===== config.mk =====
export PLATFORM = ihp-sg13g2
export DESIGN_NAME = dp_mac_engine
export DESIGN_NICKNAME = d
export VERILOG_FILES = /design/src/rtl/dp_pkg.sv /design/src/rtl/dp_mac_pipe.sv /design/src/rtl/dp_mac_engine.sv
export SDC_FILE = /design/constraint.sdc
export NUM_CORES = 1
export LEC_CHECK = 0
export BUFFER_PORTS_ARGS = -buffer_cell sg13g2_buf_2
export CAP_MARGIN = 0
export CORE_MARGIN = 18
export CORE_UTILIZATION = 50
export CTS_BUF_LIST = sg13g2_buf_8
export DETAILED_ROUTE_END_ITERATION = 16
export PLACE_DENSITY_LB_ADDON = 0.08
export SLEW_MARGIN = 40
export SYNTH_ARGS = -nofsm -noshare
export SYNTH_HDL_FRONTEND = slang
export SYNTH_SLANG_ARGS = --single-unit
export TNS_END_PERCENT = 20

===== constraint.sdc =====
create_clock -name ACLK -period 3.8 [get_ports ACLK]
set_input_delay 1.14 -clock ACLK [delete_from_list [all_inputs] [get_ports ACLK]]
set_output_delay 1.14 -clock ACLK [all_outputs]
set_load 0.1 [all_outputs]

===== src/rtl/dp_pkg.sv =====
// Shared definitions for the dot-product accelerator: engine state encoding
// and default datapath widths used by the AXI master and result register.
package dp_pkg;

  typedef enum logic [1:0] {
    IDLE  = 2'd0,
    RUN   = 2'd1,
    DRAIN = 2'd2,
    DONE  = 2'd3
  } dp_state_e;

  localparam int unsigned DP_DATA_W = 8;
  localparam int unsigned DP_ACC_W  = 32;
  localparam int unsigned DP_LEN_W  = 16;

endpackage


===== src/rtl/dp_mac_pipe.sv =====
// Two-stage MAC datapath: registered product, then a modulo accumulator whose
// carry-out sets a sticky overflow flag until the next job clear.
module dp_mac_pipe #(
  parameter int unsigned DATA_W = 8,
  parameter int unsigned ACC_W  = 32
) (
  input  logic              clk,
  input  logic              rst,
  input  logic              clear,
  input  logic              load,
  input  logic [DATA_W-1:0] a,
  input  logic [DATA_W-1:0] b,
  output logic [ACC_W-1:0]  acc,
  output logic              ovf
);

  logic [2*DATA_W-1:0] prod_q;
  logic                prod_vld_q;
  logic [ACC_W-1:0]    acc_q;
  logic                ovf_q;
  logic [ACC_W-1:0]    prod_ext;
  logic [ACC_W:0]      sum;

  always_comb begin
    prod_ext                 = '0;
    prod_ext[2*DATA_W-1:0]   = prod_q;
    sum                      = {1'b0, acc_q} + {1'b0, prod_ext};
  end

  always_ff @(posedge clk) begin
    if (rst || clear) begin
      prod_q     <= '0;
      prod_vld_q <= 1'b0;
      acc_q      <= '0;
      ovf_q      <= 1'b0;
    end else begin
      prod_vld_q <= load;
      if (load)
        prod_q <= {{DATA_W{1'b0}}, a} * {{DATA_W{1'b0}}, b};
      if (prod_vld_q) begin
        acc_q <= sum[ACC_W-1:0];
        if (sum[ACC_W])
          ovf_q <= 1'b1;
      end
    end
  end

  assign acc = acc_q;
  assign ovf = ovf_q;

endmodule


===== src/rtl/dp_mac_engine.sv =====
// Streaming dot-product engine: job FSM, element counter and the operand /
// result handshakes around the dp_mac_pipe datapath.
module dp_mac_engine
  import dp_pkg::*;
#(
  parameter int unsigned DATA_W = DP_DATA_W,
  parameter int unsigned ACC_W  = DP_ACC_W,
  parameter int unsigned LEN_W  = DP_LEN_W
) (
  input  logic              ACLK,
  input  logic              ARESET,
  input  logic              start,
  input  logic [LEN_W-1:0]  vec_len,
  input  logic              in_valid,
  output logic              in_ready,
  input  logic [DATA_W-1:0] in_a,
  input  logic [DATA_W-1:0] in_b,
  output logic              res_valid,
  input  logic              res_ready,
  output logic [ACC_W-1:0]  res_data,
  output logic              ovf,
  output logic              busy,
  output logic [DATA_W-1:0] dp_a,
  output logic [DATA_W-1:0] dp_b
);

  dp_state_e         state_q, state_d;
  logic [LEN_W-1:0]  remaining_q;
  logic              drain_q;
  logic [ACC_W-1:0]  res_data_q;
  logic [DATA_W-1:0] dp_a_q, dp_b_q;
  logic              job_clear;
  logic              accept;
  logic [ACC_W-1:0]  acc;

  always_comb begin
    state_d   = state_q;
    in_ready  = 1'b0;
    res_valid = 1'b0;
    job_clear = 1'b0;
    case (state_q)
      IDLE: begin
        if (start) begin
          job_clear = 1'b1;
          state_d   = (vec_len == '0) ? DONE : RUN;
        end
      end
      RUN: begin
        in_ready = 1'b1;
        if (in_valid && remaining_q == LEN_W'(1))
          state_d = DRAIN;
      end
      DRAIN: begin
        if (drain_q)
          state_d = DONE;
      end
      DONE: begin
        res_valid = 1'b1;
        if (res_ready)
          state_d = IDLE;
      end
      default: state_d = IDLE;
    endcase
  end

  assign accept = in_valid && in_ready;

  // DRAIN spans two edges so the final product has reached acc before capture
  always_ff @(posedge ACLK) begin
    if (ARESET) begin
      state_q     <= IDLE;
      remaining_q <= '0;
      drain_q     <= 1'b0;
      res_data_q  <= '0;
      dp_a_q      <= '0;
      dp_b_q      <= '0;
    end else begin
      state_q <= state_d;
      drain_q <= (state_q == DRAIN) && !drain_q;
      if (job_clear) begin
        remaining_q <= vec_len;
        res_data_q  <= '0;
      end
      if (accept) begin
        remaining_q <= remaining_q - LEN_W'(1);
        dp_a_q      <= in_a;
        dp_b_q      <= in_b;
      end
      if (state_q == DRAIN && drain_q)
        res_data_q <= acc;
    end
  end

  dp_mac_pipe #(
    .DATA_W (DATA_W),
    .ACC_W  (ACC_W)
  ) u_pipe (
    .clk   (ACLK),
    .rst   (ARESET),
    .clear (job_clear),
    .load  (accept),
    .a     (in_a),
    .b     (in_b),
    .acc   (acc),
    .ovf   (ovf)
  );

  assign res_data = res_data_q;
  assign busy     = (state_q != IDLE);
  assign dp_a     = dp_a_q;
  assign dp_b     = dp_b_q;

endmodule


===== ihp-sg13g2_excerpts/config.mk =====
# Some lines of ihp-sg13g2/config.mk
# The design's config.mk overrides what is set with ?=.
export DONT_USE_CELLS += \
sg13g2_lgcp_1 \
sg13g2_sighold \
sg13g2_slgcp_1 \
sg13g2_dfrbp_2
export IO_PLACER_V ?= Metal2
export IO_PLACER_H ?= Metal3
export MIN_ROUTING_LAYER    ?= Metal2
export MAX_ROUTING_LAYER    ?= Metal5

===== ihp-sg13g2_excerpts/tech.lef =====
# Some lines of ihp-sg13g2/lef/sg13g2_tech.lef
LAYER Metal1
  TYPE ROUTING ;
  DIRECTION HORIZONTAL ;
  PITCH 0.42 ;
  WIDTH 0.16 ;
END Metal1
LAYER Metal2
  TYPE ROUTING ;
  DIRECTION VERTICAL ;
  PITCH 0.48 ;
  WIDTH 0.20 ;
END Metal2
LAYER Metal3
  TYPE ROUTING ;
  DIRECTION HORIZONTAL ;
  PITCH 0.42 ;
  WIDTH 0.20 ;
END Metal3
LAYER Metal4
  TYPE ROUTING ;
  DIRECTION VERTICAL ;
  PITCH 0.48 ;
  WIDTH 0.20 ;
END Metal4
LAYER Metal5
  TYPE ROUTING ;
  DIRECTION HORIZONTAL ;
  PITCH 0.42 ;
  WIDTH 0.20 ;
END Metal5
# Some lines of ihp-sg13g2/lef/sg13g2_stdcell.lef
SITE CoreSite
  CLASS CORE ;
  SIZE 0.48 BY 3.78 ;
END CoreSite

===== ihp-sg13g2_excerpts/setRC.tcl =====
# Some lines of ihp-sg13g2/setRC.tcl
# Resistance in kohm and capacitance in pF, per um of wire. Final timing uses extracted values instead.
set_layer_rc -layer Metal2 -resistance 2.53519E-03 -capacitance 1.69121E-04
set_layer_rc -layer Metal3 -resistance 1.54329E-03 -capacitance 1.82832E-04
set_layer_rc -layer Metal4 -resistance 6.31424E-04 -capacitance 1.66454E-04
set_layer_rc -layer Metal5 -resistance 6.84051E-04 -capacitance 8.57431E-05
set_wire_rc -signal -resistance 2.07259E-03 -capacitance 1.73072E-04
set_wire_rc -clock -resistance 2.48603E-03 -capacitance 1.44812E-04

===== ihp-sg13g2_excerpts/cells.lib =====
/* An excerpt, not the whole library; the values are those that the flow read. It holds, for a
   selection of cell families, the type with the most total area after synthesis (run 1). It also
   covers part of the worst setup path after layout (run 1). Some of that path's arcs have their
   delay table, in full. Of an arc's conditions, only those that set its delay on the path are kept.
   Other cells, attributes and tables are omitted. */
/* ihp-sg13g2/lib/sg13g2_stdcell_typ_1p20V_25C.lib */
library (sg13g2_stdcell_typ_1p20V_25C) {
  delay_model : table_lookup;
  capacitive_load_unit (1,pf);
  leakage_power_unit : "1pW";
  time_unit : "1ns";
  voltage_unit : "1V";
  nom_temperature : 25;
  nom_voltage : 1.2;
  operating_conditions (sg13g2_stdcell_typ_1p20V_25C) {
    process : 1;
    temperature : 25;
    voltage : 1.2;
  }
  lu_table_template (TIMING_DELAY_7x7ds1) {
    variable_1 : input_net_transition;
    variable_2 : total_output_net_capacitance;
  }
  cell (sg13g2_a21oi_2) {
    area : 14.5152;
    pin (Y) {
      direction : "output";
      function : "!((A1*A2)+B1)";
      max_capacitance : 0.6;
      timing () {
        related_pin : "A2";
        timing_sense : negative_unate;
        timing_type : combinational;
        cell_rise (TIMING_DELAY_7x7ds1) {
          index_1 ("0.0186, 0.0966, 0.174, 0.3294, 0.6408, 1.263, 2.5074");
          index_2 ("0.001, 0.0468, 0.078, 0.1296, 0.216, 0.36, 0.6");
          values ( \
            "0.0509954, 0.185723, 0.276053, 0.425305, 0.674506, 1.09062, 1.78287", \
            "0.0785486, 0.218856, 0.309313, 0.458601, 0.708429, 1.12431, 1.81796", \
            "0.0945351, 0.246691, 0.338073, 0.487466, 0.737381, 1.15398, 1.84574", \
            "0.115043, 0.29586, 0.39299, 0.545452, 0.796008, 1.21197, 1.90491", \
            "0.139365, 0.374467, 0.487033, 0.653668, 0.913164, 1.33236, 2.02566", \
            "0.166534, 0.485578, 0.62723, 0.82579, 1.11708, 1.55978, 2.26214", \
            "0.203125, 0.633946, 0.824522, 1.08217, 1.43557, 1.9471, 2.70491" \
          );
        }
      }
    }
    pin (A1) {
      direction : "input";
      capacitance : 0.00581304;
    }
    pin (A2) {
      direction : "input";
      capacitance : 0.00608028;
    }
    pin (B1) {
      direction : "input";
      capacitance : 0.00564011;
    }
  }
  cell (sg13g2_dfrbpq_1) {
    area : 48.9888;
    cell_leakage_power : 510.516;
    pin (Q) {
      direction : "output";
      function : "IQ";
      max_capacitance : 0.3;
    }
    pin (CLK) {
      direction : "input";
      capacitance : 0.00276968;
    }
    pin (D) {
      direction : "input";
      capacitance : 0.00141962;
    }
    pin (RESET_B) {
      direction : "input";
      capacitance : 0.00508666;
    }
    ff (IQ,IQN) {
      clear : "RESET_B'";
      clocked_on : "CLK";
      next_state : "D";
    }
  }
  cell (sg13g2_nand2_1) {
    area : 7.2576;
    cell_leakage_power : 81.2456;
    pin (Y) {
      direction : "output";
      function : "!(A*B)";
      max_capacitance : 0.3;
    }
    pin (A) {
      direction : "input";
      capacitance : 0.00288593;
    }
    pin (B) {
      direction : "input";
      capacitance : 0.00297812;
    }
  }
  cell (sg13g2_nor2_1) {
    area : 7.2576;
    cell_leakage_power : 82.9235;
    pin (Y) {
      direction : "output";
      function : "!(A+B)";
      max_capacitance : 0.3;
    }
    pin (A) {
      direction : "input";
      capacitance : 0.00304068;
    }
    pin (B) {
      direction : "input";
      capacitance : 0.00291906;
    }
  }
  cell (sg13g2_o21ai_1) {
    area : 9.072;
    pin (Y) {
      direction : "output";
      function : "!((A1+A2)*B1)";
      max_capacitance : 0.3;
      timing () {
        related_pin : "B1";
        timing_sense : negative_unate;
        timing_type : combinational;
        when : "(!A1 * A2)";
        cell_rise (TIMING_DELAY_7x7ds1) {
          index_1 ("0.0186, 0.0966, 0.174, 0.3294, 0.6408, 1.263, 2.5074");
          index_2 ("0.001, 0.0234, 0.039, 0.0648, 0.108, 0.18, 0.3");
          values ( \
            "0.0262113, 0.103863, 0.156151, 0.242507, 0.386914, 0.627693, 1.0289", \
            "0.049992, 0.147256, 0.200681, 0.287231, 0.43188, 0.672791, 1.0747", \
            "0.0625123, 0.18345, 0.241251, 0.329751, 0.474512, 0.715363, 1.11694", \
            "0.0802571, 0.241576, 0.311932, 0.411152, 0.56194, 0.803997, 1.20556", \
            "0.103777, 0.328262, 0.421662, 0.547293, 0.722422, 0.979961, 1.38616", \
            "0.13537, 0.446501, 0.576663, 0.744918, 0.972709, 1.28196, 1.72688", \
            "0.176977, 0.604649, 0.788552, 1.02673, 1.33513, 1.7471, 2.29607" \
          );
        }
      }
    }
    pin (A1) {
      direction : "input";
      capacitance : 0.00337155;
    }
    pin (A2) {
      direction : "input";
      capacitance : 0.0033406;
    }
    pin (B1) {
      direction : "input";
      capacitance : 0.00320963;
    }
  }
  cell (sg13g2_xnor2_1) {
    area : 14.5152;
    cell_leakage_power : 194.767;
    pin (Y) {
      direction : "output";
      function : "!(A^B)";
      max_capacitance : 0.3;
    }
    pin (A) {
      direction : "input";
      capacitance : 0.00562179;
    }
    pin (B) {
      direction : "input";
      capacitance : 0.00508831;
    }
  }
}

# After elaboration in Yosys (flattened, before gate mapping)
# Cells that the tools add are included.
# W data, S select, Z words.
# word_totals
regBits	117
in_bits	37
out_inout_bits	52
word_cells	48
# op_classes
addsub	2
mul	1
eq_ne	8
muxes	14
reduce_logical	13
# op_table
cell	count
$mux W32	2
$add A32 B16 Y33	1
$mux W16	2
$eq A16 B1 Y1 const B	1
$logic_not A16 Y1	1
$mul A8 B8 Y16	1
$sub A16 B1 Y16 const B	1
$mux W2	5
$ne A2 B2 Y1 const B	4
$pmux W2 S4	1
$reduce_bool A2 Y1	3
$eq A2 B2 Y1 const B	2
$logic_and A1 B1 Y1	4
$mux W1	4
$reduce_and A4 Y1	1
$eq A2 B1 Y1 const B	1
$logic_not A2 Y1	1
$reduce_and A2 Y1	1
$logic_not A1 Y1	1
$logic_or A1 B1 Y1	1

# Depth between registers and ports, before layout
# Gate-level depths: netlist (run 1).
# depth
depth_word	4
ltp_mapped	19
ltp_nobuf	15

# By module
# Synthesis (run 1) repeated with hierarchy kept, for this count alone.
# hier_totals
hier_cells	1171
area_unflattened_um2	16325.7
# modules_own_cells
mod	n_inst	cells_per_inst	area_per_inst_um2	seq_area_each_um2
dp_mac_pipe	1	840	10628.1	2449.4
dp_mac_engine	1	331	5697.6	3282.2

# Worst setup path before layout (run 1)
# OpenSTA, ideal clock, no wires.
# synth_timing
path_type	input-to-reg
startpoint	input port in_b[4]
endpoint	register u_pipe.prod_q[12]
arrival_ps	3138
path_slack_ps	537
cell_stages	19
n_path_buf	4
cell_sequence	buf_16 > buf_16 > nand4_1 > o21ai_1 > xnor2_1 > nand3_1 > a21oi_1 > or3_2 > and2_2 > buf_4 > mux2_2 > or4_1 > o21ai_1 > nand4_1 > nand3b_1 > buf_4 > xnor2_1 > nand2_2 > a21oi_2
# synth_between
elab_chain_len	1
# synth_lines
item	line	text
start, declared	dp_mac_engine.sv:17	input logic [DATA_W-1:0] in_b,
$mul A8 B8 Y16	dp_mac_pipe.sv:39	prod_q <= {{DATA_W{1'b0}}, a} * {{DATA_W{1'b0}}, b};
end signal, assigned	dp_mac_pipe.sv:39	
end, declared	dp_mac_pipe.sv:17	logic [2*DATA_W-1:0] prod_q;
# No other way between the ends.
# A chain may end at the register's enable or synchronous reset.

# Worst setup path after layout (run 1)
# layout_timing
startpoint	input port in_b[2]
endpoint	register u_pipe.prod_q[12]
# Same word-level chain as after synthesis.

# Use of the excerpt's cells after synthesis (run 1)
# synth_cell_usage
lib_cell	count	total_area_um2
dfrbpq_1	117	5731.7
nand2_1	175	1270.1
xnor2_1	80	1161.2
nor2_1	150	1088.6
o21ai_1	69	626.0
a21oi_2	3	43.5
types not in the excerpt (37)	505	5555.5
total	1099	15476.6

# Slew, load and delay along the final worst setup path (run 1)
# Loads are pin plus wire capacitance. Wire resistance can move a delay away from a plain table lookup.
# layout_path_start
path_type	input-to-reg
input_arrival_ns	1.1400
# layout_arcs
lib_cell	pins	edge_in_out	wire_delay_in_ns	in_slew_ns	load_pF	arc_delay_ns	out_arrival_ns
buf_2	A -> X	rise -> rise	0.0001	0.0001	0.0416	0.1083	1.2484
buf_1	A -> X	rise -> rise	0.0006	0.0931	0.0368	0.1850	1.4340
nand2_2	A -> Y	rise -> fall	0.0003	0.1554	0.0276	0.1385	1.5728
o21ai_1	A1 -> Y	fall -> rise	0.0001	0.1137	0.0166	0.2129	1.7858
xnor2_1	A -> Y	rise -> rise	0.0002	0.1957	0.0132	0.1845	1.9706
xnor2_1	B -> Y	rise -> rise	0.0001	0.1473	0.0114	0.1571	2.1278
a21oi_1	B1 -> Y	rise -> fall	0.0001	0.1340	0.0128	0.0956	2.2235
or3_2	B -> X	fall -> fall	0.0001	0.1009	0.0240	0.2379	2.4615
or4_1	A -> X	fall -> fall	0.0003	0.0728	0.0042	0.2168	2.6787
o21ai_1	B1 -> Y	fall -> rise	0.0000	0.0458	0.0078	0.0600	2.7387
or4_1	A -> X	rise -> rise	0.0000	0.1160	0.0096	0.1448	2.8836
o21ai_1	A2 -> Y	rise -> fall	0.0001	0.0519	0.0079	0.0797	2.9635
nand4_1	A -> Y	fall -> rise	0.0001	0.0807	0.0060	0.0649	3.0284
nand3b_1	B -> Y	rise -> fall	0.0000	0.0545	0.0188	0.1787	3.2072
xnor2_1	A -> Y	fall -> rise	0.0002	0.1763	0.0065	0.1358	3.3432
nand2_2	B -> Y	rise -> fall	0.0001	0.0952	0.0067	0.0710	3.4142
a21oi_2	A2 -> Y	fall -> rise	0.0000	0.0511	0.0020	0.0655	3.4797
# layout_path_end
arrival_ns	3.4797
required_time_ns	3.9729
path_slack_ns	0.4932

==> results of run 1 <==
[logic make-up after synthesis]
family | Yosys count | share of synthesized area
flip-flops | 117 | 0.370
AO/OA/AOI/OAI | 221 | 0.143
AND/OR/NAND/NOR | 514 | 0.275
buffers and inverters | 103 | 0.0742
other | 1 | 0.000469
XOR/XNOR | 135 | 0.127
multiplexers | 8 | 0.00950
[per-stage QoR]
step,utilization,instances,hold slack (ns),area (µm²)
floorplan,-,1215,0.281,16300
CTS,0.584,1353,0.299,17800
detailed placement,0.544,1293,0.291,16600
global route,0.584,1353,0.309,17800
global placement,0.544,1293,0.286,16600
finish,0.584,1353,0.295,17800
[area by class of cell]
type,instances,area [µm²]
Multi-Input combinational cell,878,8590
Timing Repair Buffer,160,1320
Tie cell,117,849
Clock inverter,11,59.9
Fill cell,1789,12700
Sequential cell,117,5730
Inverter,21,114
Clock buffer,49,1160
[final timing paths]
kind / from / end / slack [ns] / cells past startpoint
max reg2reg: u_pipe.acc[0]$_SDFFE_PP0P_ / u_pipe.ovf$_SDFFE_PP0P_ / 1.28 / 15
max: in_b[2] / u_pipe.prod_q[12]$_SDFFE_PP0P_ / 0.49 / 17
min: dp_b[5]$_SDFFE_PP0P_ / dp_b[5]$_SDFFE_PP0P_ / 0.29 / 2
min reg2reg: dp_b[5]$_SDFFE_PP0P_ / dp_b[5]$_SDFFE_PP0P_ / 0.29 / 2
[layout by cell type (no fill, tap or decap), types with 3 or more instances in the layout]
cell type | Yosys | layout
sg13g2_nand2_1 | 175 | 175
sg13g2_nor2_1 | 150 | 150
sg13g2_dfrbpq_1 | 117 | 117
sg13g2_tiehi | 1 | 117
sg13g2_buf_2 | 10 | 90
sg13g2_xnor2_1 | 80 | 80
sg13g2_a21oi_1 | 73 | 73
sg13g2_buf_1 | 49 | 70
sg13g2_o21ai_1 | 69 | 69
sg13g2_xor2_1 | 55 | 55
sg13g2_a22oi_1 | 54 | 54
sg13g2_buf_8 | 11 | 49
sg13g2_and2_1 | 35 | 35
sg13g2_inv_1 | 21 | 32
sg13g2_nor3_1 | 28 | 28
sg13g2_nand3_1 | 21 | 21
sg13g2_or2_1 | 18 | 18
sg13g2_nor2b_1 | 16 | 16
sg13g2_a221oi_1 | 13 | 13
sg13g2_nor4_1 | 12 | 12
sg13g2_nand2b_1 | 11 | 11
sg13g2_nand4_1 | 9 | 9
sg13g2_a21o_1 | 9 | 9
sg13g2_and3_1 | 7 | 7
sg13g2_mux2_1 | 7 | 7
sg13g2_nand2_2 | 7 | 7
sg13g2_and4_1 | 4 | 4
sg13g2_or3_2 | 4 | 4
sg13g2_nand3b_1 | 3 | 3
sg13g2_a21oi_2 | 3 | 3
sg13g2_or2_2 | 3 | 3
[cell usage after synthesis (all sizes together), types with 2 or more instances]
master / instances
nand2b: 12
inv: 21
nor2b: 16
xor2: 55
o21ai: 69
a21o: 9
nor3: 29
mux2: 8
and4: 6
or2: 21
a21oi: 76
and3: 8
dfrbpq: 117
nand4: 9
or3: 6
nor4: 12
or4: 2
a221oi: 13
nand3b: 3
nor2: 151
xnor2: 80
and2: 36
buf: 81
a22oi: 54
nand2: 182
nand3: 21
[sequential cells by signal, summed over array words and instances (netlist names), 2 cells and up]
signal         cells
dp_a               8
dp_b               8
remaining_q       16
state_q            2
u_pipe.acc        32
res_data          32
u_pipe.prod_q     16
[where the power goes]
part | internal (µW) | switching [µW]
registers | 1720 | 20.7
clock network | 949 | 439
logic | 281 | 436
total | 2950 | 896
[critical path, stage by stage]
cell and delay (ns):
sg13g2_buf_2 0.11, sg13g2_buf_1 0.19, sg13g2_nand2_2 0.14, sg13g2_o21ai_1 0.21
sg13g2_xnor2_1 0.18, sg13g2_xnor2_1 0.16, sg13g2_a21oi_1 0.10, sg13g2_or3_2 0.24
sg13g2_or4_1 0.22, sg13g2_o21ai_1 0.06, sg13g2_or4_1 0.14, sg13g2_o21ai_1 0.08
sg13g2_nand4_1 0.06, sg13g2_nand3b_1 0.18, sg13g2_xnor2_1 0.14, sg13g2_nand2_2 0.07
sg13g2_a21oi_2 0.07
[routing by layer]
layer	share of wire	wire, µm	vias to the layer above	track usage
Metal5	0	0	-	0
Metal4	0.013	367	0	0
Metal3	0.46	12700	84	0.143
Metal1	-	-	4151	-
Metal2	0.53	14600	3271	0.201
==> qor.tcl, run 1 <==
set qor(status) {complete, but fails checks}
set qor(timing.max_slew.rel_slack) 0.852
set qor(post-cts-setup-buffers) 0
set qor(antenna_cells_inserted) 0
set qor(h-tree-depth) 5
set qor(floorplan.initialDensity) 0.507
set qor(drive_above_1_share) 0.121
set qor(synth.cell_area_mm2) 0.0155
set qor(setup-tns-final_ns) 0
set qor(std_cell_rows) 46
set qor(route.vias.total) 7506
set qor(synthToLayoutAreaGrowth_pct) 15.2
set qor(grt_first_pass_wirelength_mm) 45.7
set qor(clkLatencyLatePin_ns) 0.30
set qor(antenna_left) 0
set qor(leakage_power_uw) 0.861
set qor(io_buffer_count) 88
set qor(hold_path_class) {flip-flop to flip-flop}
set qor(worst-path-max-fanout) 8
set qor(cts_repair_resize_count) 0
set qor(synth_top_area_frac) 0.370
set qor(synth_seq_area_share) 0.370
set qor(gp_congestion) 0.514
set qor(cts_buffers) 49
set qor(synthesis.yosys.warnings) 1
set qor(via_count_of_the_first_global_routing_pass) 7781
set qor(syn-mean-instance-area_um2) 14.1
set qor(avgViaCountPerCell) 5.55
set qor(wl_mm) 27.7
set qor(synth_ff_type) {sg13g2_dfrbpq_1}
set qor(yosys_register_bits) 117
set qor(timing_hold_violations_final) 0
set qor(setup-violations-final) 0
set qor(tap_cells) 0
set qor(worst_pin_slew_ns) 0.372
set qor(io_pins) 89
set qor(timing_worst_setup_path_type) {input pin to flip-flop}
set qor(timing.critical_path.to_type) {flip-flop}
set qor(finalNetCount) 1381
set qor(post-dp-hpwl_mm) 22.0
set qor(clockRootBuffer) {sg13g2_buf_8}
set qor(drt_iter0_drc) 335
set qor(globalRouteOverflowTotal) 0
set qor(worst_setup_path_start_kind) {input pin}
set qor(ys_top_cells_by_area) {sg13g2_dfrbpq_1, sg13g2_nand2_1, sg13g2_xnor2_1}
set qor(arrival_ns) 3.48
set qor(detailedPlace.worstSlack_ns) 0.212
set qor(syn_inst) 1099
set qor(drv.max_cap_violation_count) 0
set qor(floorplan.die.width_um) 212
set qor(die-area_mm2) 0.0449
set qor(post-route-min-period_ns) 3.31
set qor(hold_bufs_inserted_after_cts) 0
set qor(fin_crit_sh) 0.870
set qor(coreArea_mm2) 0.0305
set qor(failed_checks) {max-fanout violations}
set qor(detail_route.drc_violations) 0
set qor(tritoncts) {built}
set qor(grt_max_degree) 17
set qor(number_of_max_fanout_violations_in_the_final_report) 1
set qor(finClkSkew_ns) 0.00921
set qor(power-per-cell-area_mw_per_mm2) 216
set qor(post-layout-total-power_uw) 3840
set qor(route.detailed.wl_per_inst_um) 20.5
set qor(tritoncts_num_sinks) 117
set qor(setup_ws_final_ns) 0.493
set qor(final-max-slew-violation-count) 0
set qor(grt_antenna_before_repair) 0
set qor(synth.lib_cells_used.distinct) 43
set qor(first_pass_iters) 4
set qor(track_usage) 0.0843
set qor(fmaxAchievable_mhz) 302
set qor(clk_pin_slew_worst_paths_ns) 0.02
set qor(yosysTopAreaCell) {sg13g2_dfrbpq_1}
set qor(critPathRequiredTime_ns) 3.97
set qor(clock_path_buffers) 3
set qor(die-height_um) 212
set qor(grt_setup_unrepaired) {false}
set qor(power.ir.vdd_worst_mv) 4.22
Note: power is estimated with default switching activity, not from simulation.
==> run 2, diff against run 1 <==
- CORE_ASPECT_RATIO: unset -> 2
- CORE_MARGIN: 18 -> 25
==> run 2 against run 1 <==
The run still ends with max-fanout violations unresolved. Worst setup slack worse by 0.056 ns. Via count is 4.0% higher. Clock skew is 0.0030 ns lower. Largest power group unchanged. First-iteration DRC count is 25% higher. Register-to-register slack worse by 0.14 ns. Flip-flop and latch count stayed put. Maximum frequency is 1.7% lower. Die area is 16% higher. Hold slack worse by 0.012 ns. Clock power hardly changed. Power is 0.62% higher.
==> qor.tcl, run 2 (same netlist as run 1, synthesis figures left out) <==
set qor(non_filler_cell_area_final_mm2) 0.0179
set qor(io_buffer_count) 88
set qor(floorplan.initialDensity) 0.509
set qor(h-tree-depth) 5
set qor(max_stage_delay_ns) 0.24
set qor(die-height_um) 299
set qor(grt_setup_unrepaired) {false}
set qor(globalRouteOverflowTotal) 0
set qor(worst-path-max-fanout) 8
set qor(setup-violations-final) 0
set qor(clk_pin_slew_worst_paths_ns) 0.02
set qor(drv.max_cap_violation_count) 0
set qor(r2r_setup_slack_ns) 1.14
set qor(via_count_of_the_first_global_routing_pass) 7313
set qor(final-max-slew-violation-count) 0
set qor(fin_crit_sh) 0.885
set qor(post-dp-hpwl_mm) 24.9
set qor(tritoncts_num_sinks) 117
set qor(timing_hold_violations_final) 0
set qor(route.vias.total) 7807
set qor(post-route-min-period_ns) 3.36
set qor(worst_hold_startpoint) {u_pipe.ovf$_SDFFE_PP0P_}
set qor(timing.critical_path.to_type) {flip-flop}
set qor(synthToLayoutAreaGrowth_pct) 15.6
set qor(power-per-cell-area_mw_per_mm2) 216
set qor(finalNetCount) 1390
set qor(post_layout_util) 0.588
set qor(final_cell_count_no_fill) 1362
set qor(hold_path_class) {flip-flop to flip-flop}
set qor(dpl-instance-area_mm2) 0.0167
set qor(finClkSkew_ns) 0.00618
set qor(grt_antenna_before_repair) 0
set qor(std_cell_rows) 65
set qor(worst_setup_path_start_kind) {input pin}
set qor(crit_path_cell_trace) {buf_2 > buf_1 > a22oi_1 > o21ai_1 > xnor2_1 > xnor2_1 > a21oi_1 > or3_2 > or4_1 > o21ai_1 > or4_1 > o21ai_1 > nand4_1 > buf_1 > nand3b_1 > xnor2_1 > nand2_2 > a21oi_2}
set qor(tritoncts) {built}
set qor(wl_mm) 30.6
set qor(failed_checks) {max-fanout violations}
set qor(track_usage) 0.0788
set qor(first_pass_iters) 5
set qor(final_cell_mix) {sg13g2_nand2_1, sg13g2_nor2_1, sg13g2_dfrbpq_1, sg13g2_tiehi, sg13g2_buf_2}
set qor(status) {complete, but fails checks}
set qor(avgViaCountPerCell) 5.73
set qor(timing.max_slew.rel_slack) 0.855
set qor(fmaxAchievable_mhz) 297
set qor(grt_util_metal2) 0.234
set qor(coreArea_mm2) 0.0304
set qor(groute.layer.metal3.usage) 0.0951
set qor(grt_max_degree) 17
set qor(tap_cells) 0
set qor(drt_iter0_drc) 419
set qor(power.ir.vdd_worst_mv) 2.87
set qor(clockRootBuffer) {sg13g2_buf_8}
set qor(drive_above_1_share) 0.123
set qor(leakage_power_uw) 0.849
set qor(fill_cells) 1789
set qor(holdPathStages) 2
set qor(critical_path.slowest_cell) {sg13g2_or3_2}
set qor(grt_first_pass_wirelength_mm) 47.8
set qor(detail_route.drc_violations) 0
set qor(dp.cells) 1302
set qor(cts_buffers) 49
set qor(timing.critical_path.buf_inv) 3
set qor(worst_pin_slew_ns) 0.364
set qor(setup-tns-final_ns) 0
set qor(r2r_start) {u_pipe.acc[0]$_SDFFE_PP0P_}
set qor(clkLatencyLatePin_ns) 0.30
set qor(cpLargestDelayFamily) {simple AND/OR/NAND/NOR gates}
set qor(r2r_end) {u_pipe.acc[31]$_SDFFE_PP0P_}
set qor(grt_use_metal4) 0.00307
set qor(antenna_left) 0
set qor(arrival_ns) 3.53
set qor(antenna_cells_inserted) 0
set qor(die-area_mm2) 0.0521
set qor(floorplan.die.width_um) 174
set qor(reg2regPathDepth) 15
set qor(busiest_layer) {Metal2}
set qor(hold_end) {u_pipe.ovf$_SDFFE_PP0P_}
set qor(cts_repair_resize_count) 0
set qor(post-cts-setup-buffers) 0
set qor(critPathRequiredTime_ns) 3.97
set qor(timing_worst_setup_path_type) {input pin to flip-flop}
set qor(layout_commonest_cell) {sg13g2_nand2_1}
set qor(number_of_max_fanout_violations_in_the_final_report) 1
set qor(io_pins) 89
set qor(gp_congestion) 0.521
set qor(hold_bufs_inserted_after_cts) 0
set qor(clock_path_buffers) 3
set qor(route.detailed.wl_per_inst_um) 22.5
-- run 2: power breakdown --
| part | internal, µW | switching (µW) | total, µW |
|---|---|---|---|
| clock | 949 | 433 | 1380 |
| combinational | 288 | 457 | 745 |
| sequential | 1720 | 22.4 | 1740 |
-- run 2: worst max path at each step --
stage,slack [ns],startpoint,depth (start not counted),endpoint
6_report,0.44,in_a[1],18,u_pipe.prod_q[12]$_SDFFE_PP0P_
5_1_grt,0.23,in_b[3],18,u_pipe.prod_q[12]$_SDFFE_PP0P_
4_1_cts,0.44,in_b[3],18,u_pipe.prod_q[12]$_SDFFE_PP0P_
3_5_place_dp,0.12,in_b[3],18,u_pipe.prod_q[12]$_SDFFE_PP0P_
3_3_place_gp,0.17,in_b[3],18,u_pipe.prod_q[12]$_SDFFE_PP0P_
2_1_floorplan,0.54,in_b[4],19,u_pipe.prod_q[12]$_SDFFE_PP0P_
-- run 2: layout make-up --
| class | instances | area (µm²) | area share |
|---|---|---|---|
| Tie cell | 117 | 849 | 0.0474 |
| Multi-Input combinational cell | 878 | 8590 | 0.480 |
| Sequential cell | 117 | 5730 | 0.320 |
| Clock inverter | 11 | 59.9 | 0.00335 |
| Clock buffer | 49 | 1160 | 0.0646 |
| Timing Repair Buffer | 169 | 1400 | 0.0781 |
| Inverter | 21 | 114 | 0.00639 |
-- run 2: per-stage QoR --
stage / setup slack (ns) / power, µW / hold slack [ns]
global route: 0.226 / 4040 / 0.298
global placement: 0.171 / 2490 / 0.273
detailed placement: 0.123 / 2490 / 0.277
floorplan: 0.537 / 2370 / 0.281
finish: 0.437 / 3870 / 0.282
CTS: 0.445 / 3890 / 0.283
-- run 2: worst min-delay path, cell delays in order (launching register included) --
cell and delay (ns):
sg13g2_dfrbpq_1 0.17, sg13g2_a21oi_1 0.05, sg13g2_nor2_1 0.03
-- run 2: layer usage --
metal / up-vias / wire length [µm]
Metal5: - / 0
Metal3: 181 / 10600
Metal2: 3447 / 18700
Metal1: 4179 / -
Metal4: 0 / 1250
==> run 3, diff against run 2 <==
- CAP_MARGIN: 0 -> unset
- CORE_UTILIZATION: 50 -> 55
- PLACE_DENSITY: unset -> 0.76
- PLACE_DENSITY_LB_ADDON: 0.08 -> unset
==> run 3 against run 2 <==
The run still ends with max-fanout violations unresolved. Utilization rose by 5.6 points. Power decreased by 0.57%. Cell area fell by 0.39%. Sequential share of layout area increased by 0.12 points. Register-to-register slack better by 0.05 ns. Critical path type unchanged. Largest cell class unchanged.
==> qor.tcl, run 3 (same netlist as run 1, synthesis figures left out) <==
set qor(antenna_cells_inserted) 0
set qor(critPathRequiredTime_ns) 3.97
set qor(setup-tns-final_ns) 0
set qor(leakage_power_uw) 0.693
set qor(via_count_of_the_first_global_routing_pass) 7170
set qor(first_pass_iters) 5
set qor(tritoncts_num_sinks) 117
set qor(detail_route.drc_violations) 0
set qor(coreArea_mm2) 0.0277
set qor(die-height_um) 287
set qor(grt_setup_unrepaired) {false}
set qor(power-per-cell-area_mw_per_mm2) 216
set qor(fin_crit_sh) 0.917
set qor(max_stage_delay_ns) 0.27
set qor(grt_first_pass_wirelength_mm) 46.1
set qor(std_cell_rows) 62
set qor(failed_checks) {max-fanout violations}
set qor(drt_iter0_drc) 509
set qor(cts_repair_resize_count) 0
set qor(globalRouteOverflowTotal) 0
set qor(worst_hold_startpoint) {u_pipe.ovf$_SDFFE_PP0P_}
set qor(non_filler_cell_area_final_mm2) 0.0178
set qor(power.ir.vdd_worst_mv) 3.49
set qor(finClkSkew_ns) 0.00716
set qor(cts_buffers) 49
set qor(gp_congestion) 0.523
set qor(route.vias.total) 7778
set qor(arrival_ns) 3.65
set qor(tritoncts) {built}
set qor(post-route-min-period_ns) 3.48
set qor(antenna_left) 0
set qor(grt_max_degree) 17
set qor(timing.critical_path.to_type) {flip-flop}
set qor(clkLatencyLatePin_ns) 0.30
set qor(final_cell_mix) {sg13g2_nand2_1, sg13g2_nor2_1, sg13g2_dfrbpq_1, sg13g2_tiehi, sg13g2_buf_2}
set qor(io_pins) 89
set qor(floorplan.initialDensity) 0.559
set qor(hold_slack_ns) 0.287
set qor(layout_commonest_cell) {sg13g2_nand2_1}
set qor(floorplan.die.width_um) 169
set qor(hold_bufs_inserted_after_cts) 0
set qor(h-tree-depth) 5
set qor(post-dp-hpwl_mm) 23.7
set qor(finalNetCount) 1378
set qor(r2r_start) {u_pipe.acc[0]$_SDFFE_PP0P_}
set qor(reg2regPathDepth) 15
set qor(timing_worst_setup_path_type) {input pin to flip-flop}
set qor(crit_path_cell_trace) {buf_2 > buf_1 > nand2_2 > o21ai_1 > xnor2_1 > xnor2_1 > and3_1 > or3_2 > or4_1 > o21ai_1 > or4_1 > o21ai_1 > nand4_1 > nand3b_1 > xnor2_1 > nand2_2 > a21oi_2}
set qor(r2r_setup_slack_ns) 1.19
set qor(number_of_max_fanout_violations_in_the_final_report) 1
set qor(synthToLayoutAreaGrowth_pct) 15.2
set qor(clock_path_buffers) 3
set qor(wl_mm) 29.5
set qor(cpLargestDelayFamily) {simple AND/OR/NAND/NOR gates}
set qor(track_usage) 0.0817
set qor(worst-path-max-fanout) 8
set qor(grt_antenna_before_repair) 0
set qor(setup-violations-final) 0
set qor(avgViaCountPerCell) 5.76
set qor(clockRootBuffer) {sg13g2_buf_8}
set qor(hold_path_class) {flip-flop to flip-flop}
set qor(io_buffer_count) 88
set qor(timing.critical_path.buf_inv) 2
set qor(worst_setup_path_start_kind) {input pin}
set qor(drv.max_cap_violation_count) 0
set qor(dpl-instance-area_mm2) 0.0166
set qor(timing.max_slew.rel_slack) 0.852
set qor(drive_above_1_share) 0.124
set qor(detailedPlace.worstSlack_ns) 0.0580
set qor(clk_pin_slew_worst_paths_ns) 0.02
set qor(post-cts-setup-buffers) 0
set qor(timing_hold_violations_final) 0
set qor(route.detailed.wl_per_inst_um) 21.9
set qor(setup_ws_final_ns) 0.316
set qor(status) {complete, but fails checks}
set qor(tap_cells) 0
set qor(fmaxAchievable_mhz) 287
set qor(die-area_mm2) 0.0484
set qor(holdPathStages) 2
set qor(worst_pin_slew_ns) 0.370
set qor(final-max-slew-violation-count) 0
set qor(critical_path.slowest_cell) {sg13g2_o21ai_1}
set qor(post-layout-total-power_uw) 3850
set qor(r2r_end) {u_pipe.acc[31]$_SDFFE_PP0P_}
set qor(hold_end) {u_pipe.ovf$_SDFFE_PP0P_}
==> run 3: worst min-delay path, stage by stage (launching register included) <==
cell and delay [ns]:
sg13g2_dfrbpq_1 0.17, sg13g2_a21oi_1 0.05, sg13g2_nor2_1 0.03
==> run 3: layer usage <==
metal,wire length (µm),share of wire,track usage
Metal2,17300,0.59,0.242
Metal3,10600,0.36,0.0991
Metal4,1610,0.054,0.00326
Metal5,1,0.000034,0
==> run 3: worst max path at each step <==
stage / from / end / slack [ns] / depth (start not counted)
final: in_b[2] / u_pipe.prod_q[12]$_SDFFE_PP0P_ / 0.32 / 17
after detailed placement: in_b[2] / u_pipe.prod_q[12]$_SDFFE_PP0P_ / 0.06 / 17
after global placement: in_b[2] / u_pipe.prod_q[12]$_SDFFE_PP0P_ / 0.07 / 17
after global routing: in_b[2] / u_pipe.prod_q[13]$_SDFFE_PP0P_ / 0.16 / 17
after floorplan: in_b[4] / u_pipe.prod_q[12]$_SDFFE_PP0P_ / 0.54 / 19
after CTS: in_b[2] / u_pipe.prod_q[12]$_SDFFE_PP0P_ / 0.38 / 17
==> run 3: final cells by class <==
type / count / area, µm²
fillers: 1503 / 9840
multi-input cells: 878 / 8590
flip-flops and latches: 117 / 5730
repair buffers: 157 / 1330
clock buffers: 49 / 1160
tie cells: 117 / 849
inverters: 21 / 114
clock inverters: 11 / 59.9
==> run 3: power by group <==
part / internal, µW / switching [µW]
Combinational: 282 / 453
Clock: 949 / 422
Sequential: 1720 / 22.5
Total: 2950 / 897
==> run 3: through the flow <==
step,utilization,instances
after global placement,0.600,1290
final,0.644,1350
after floorplan,-,1215
after CTS,0.644,1350
after global routing,0.644,1350
after detailed placement,0.600,1290
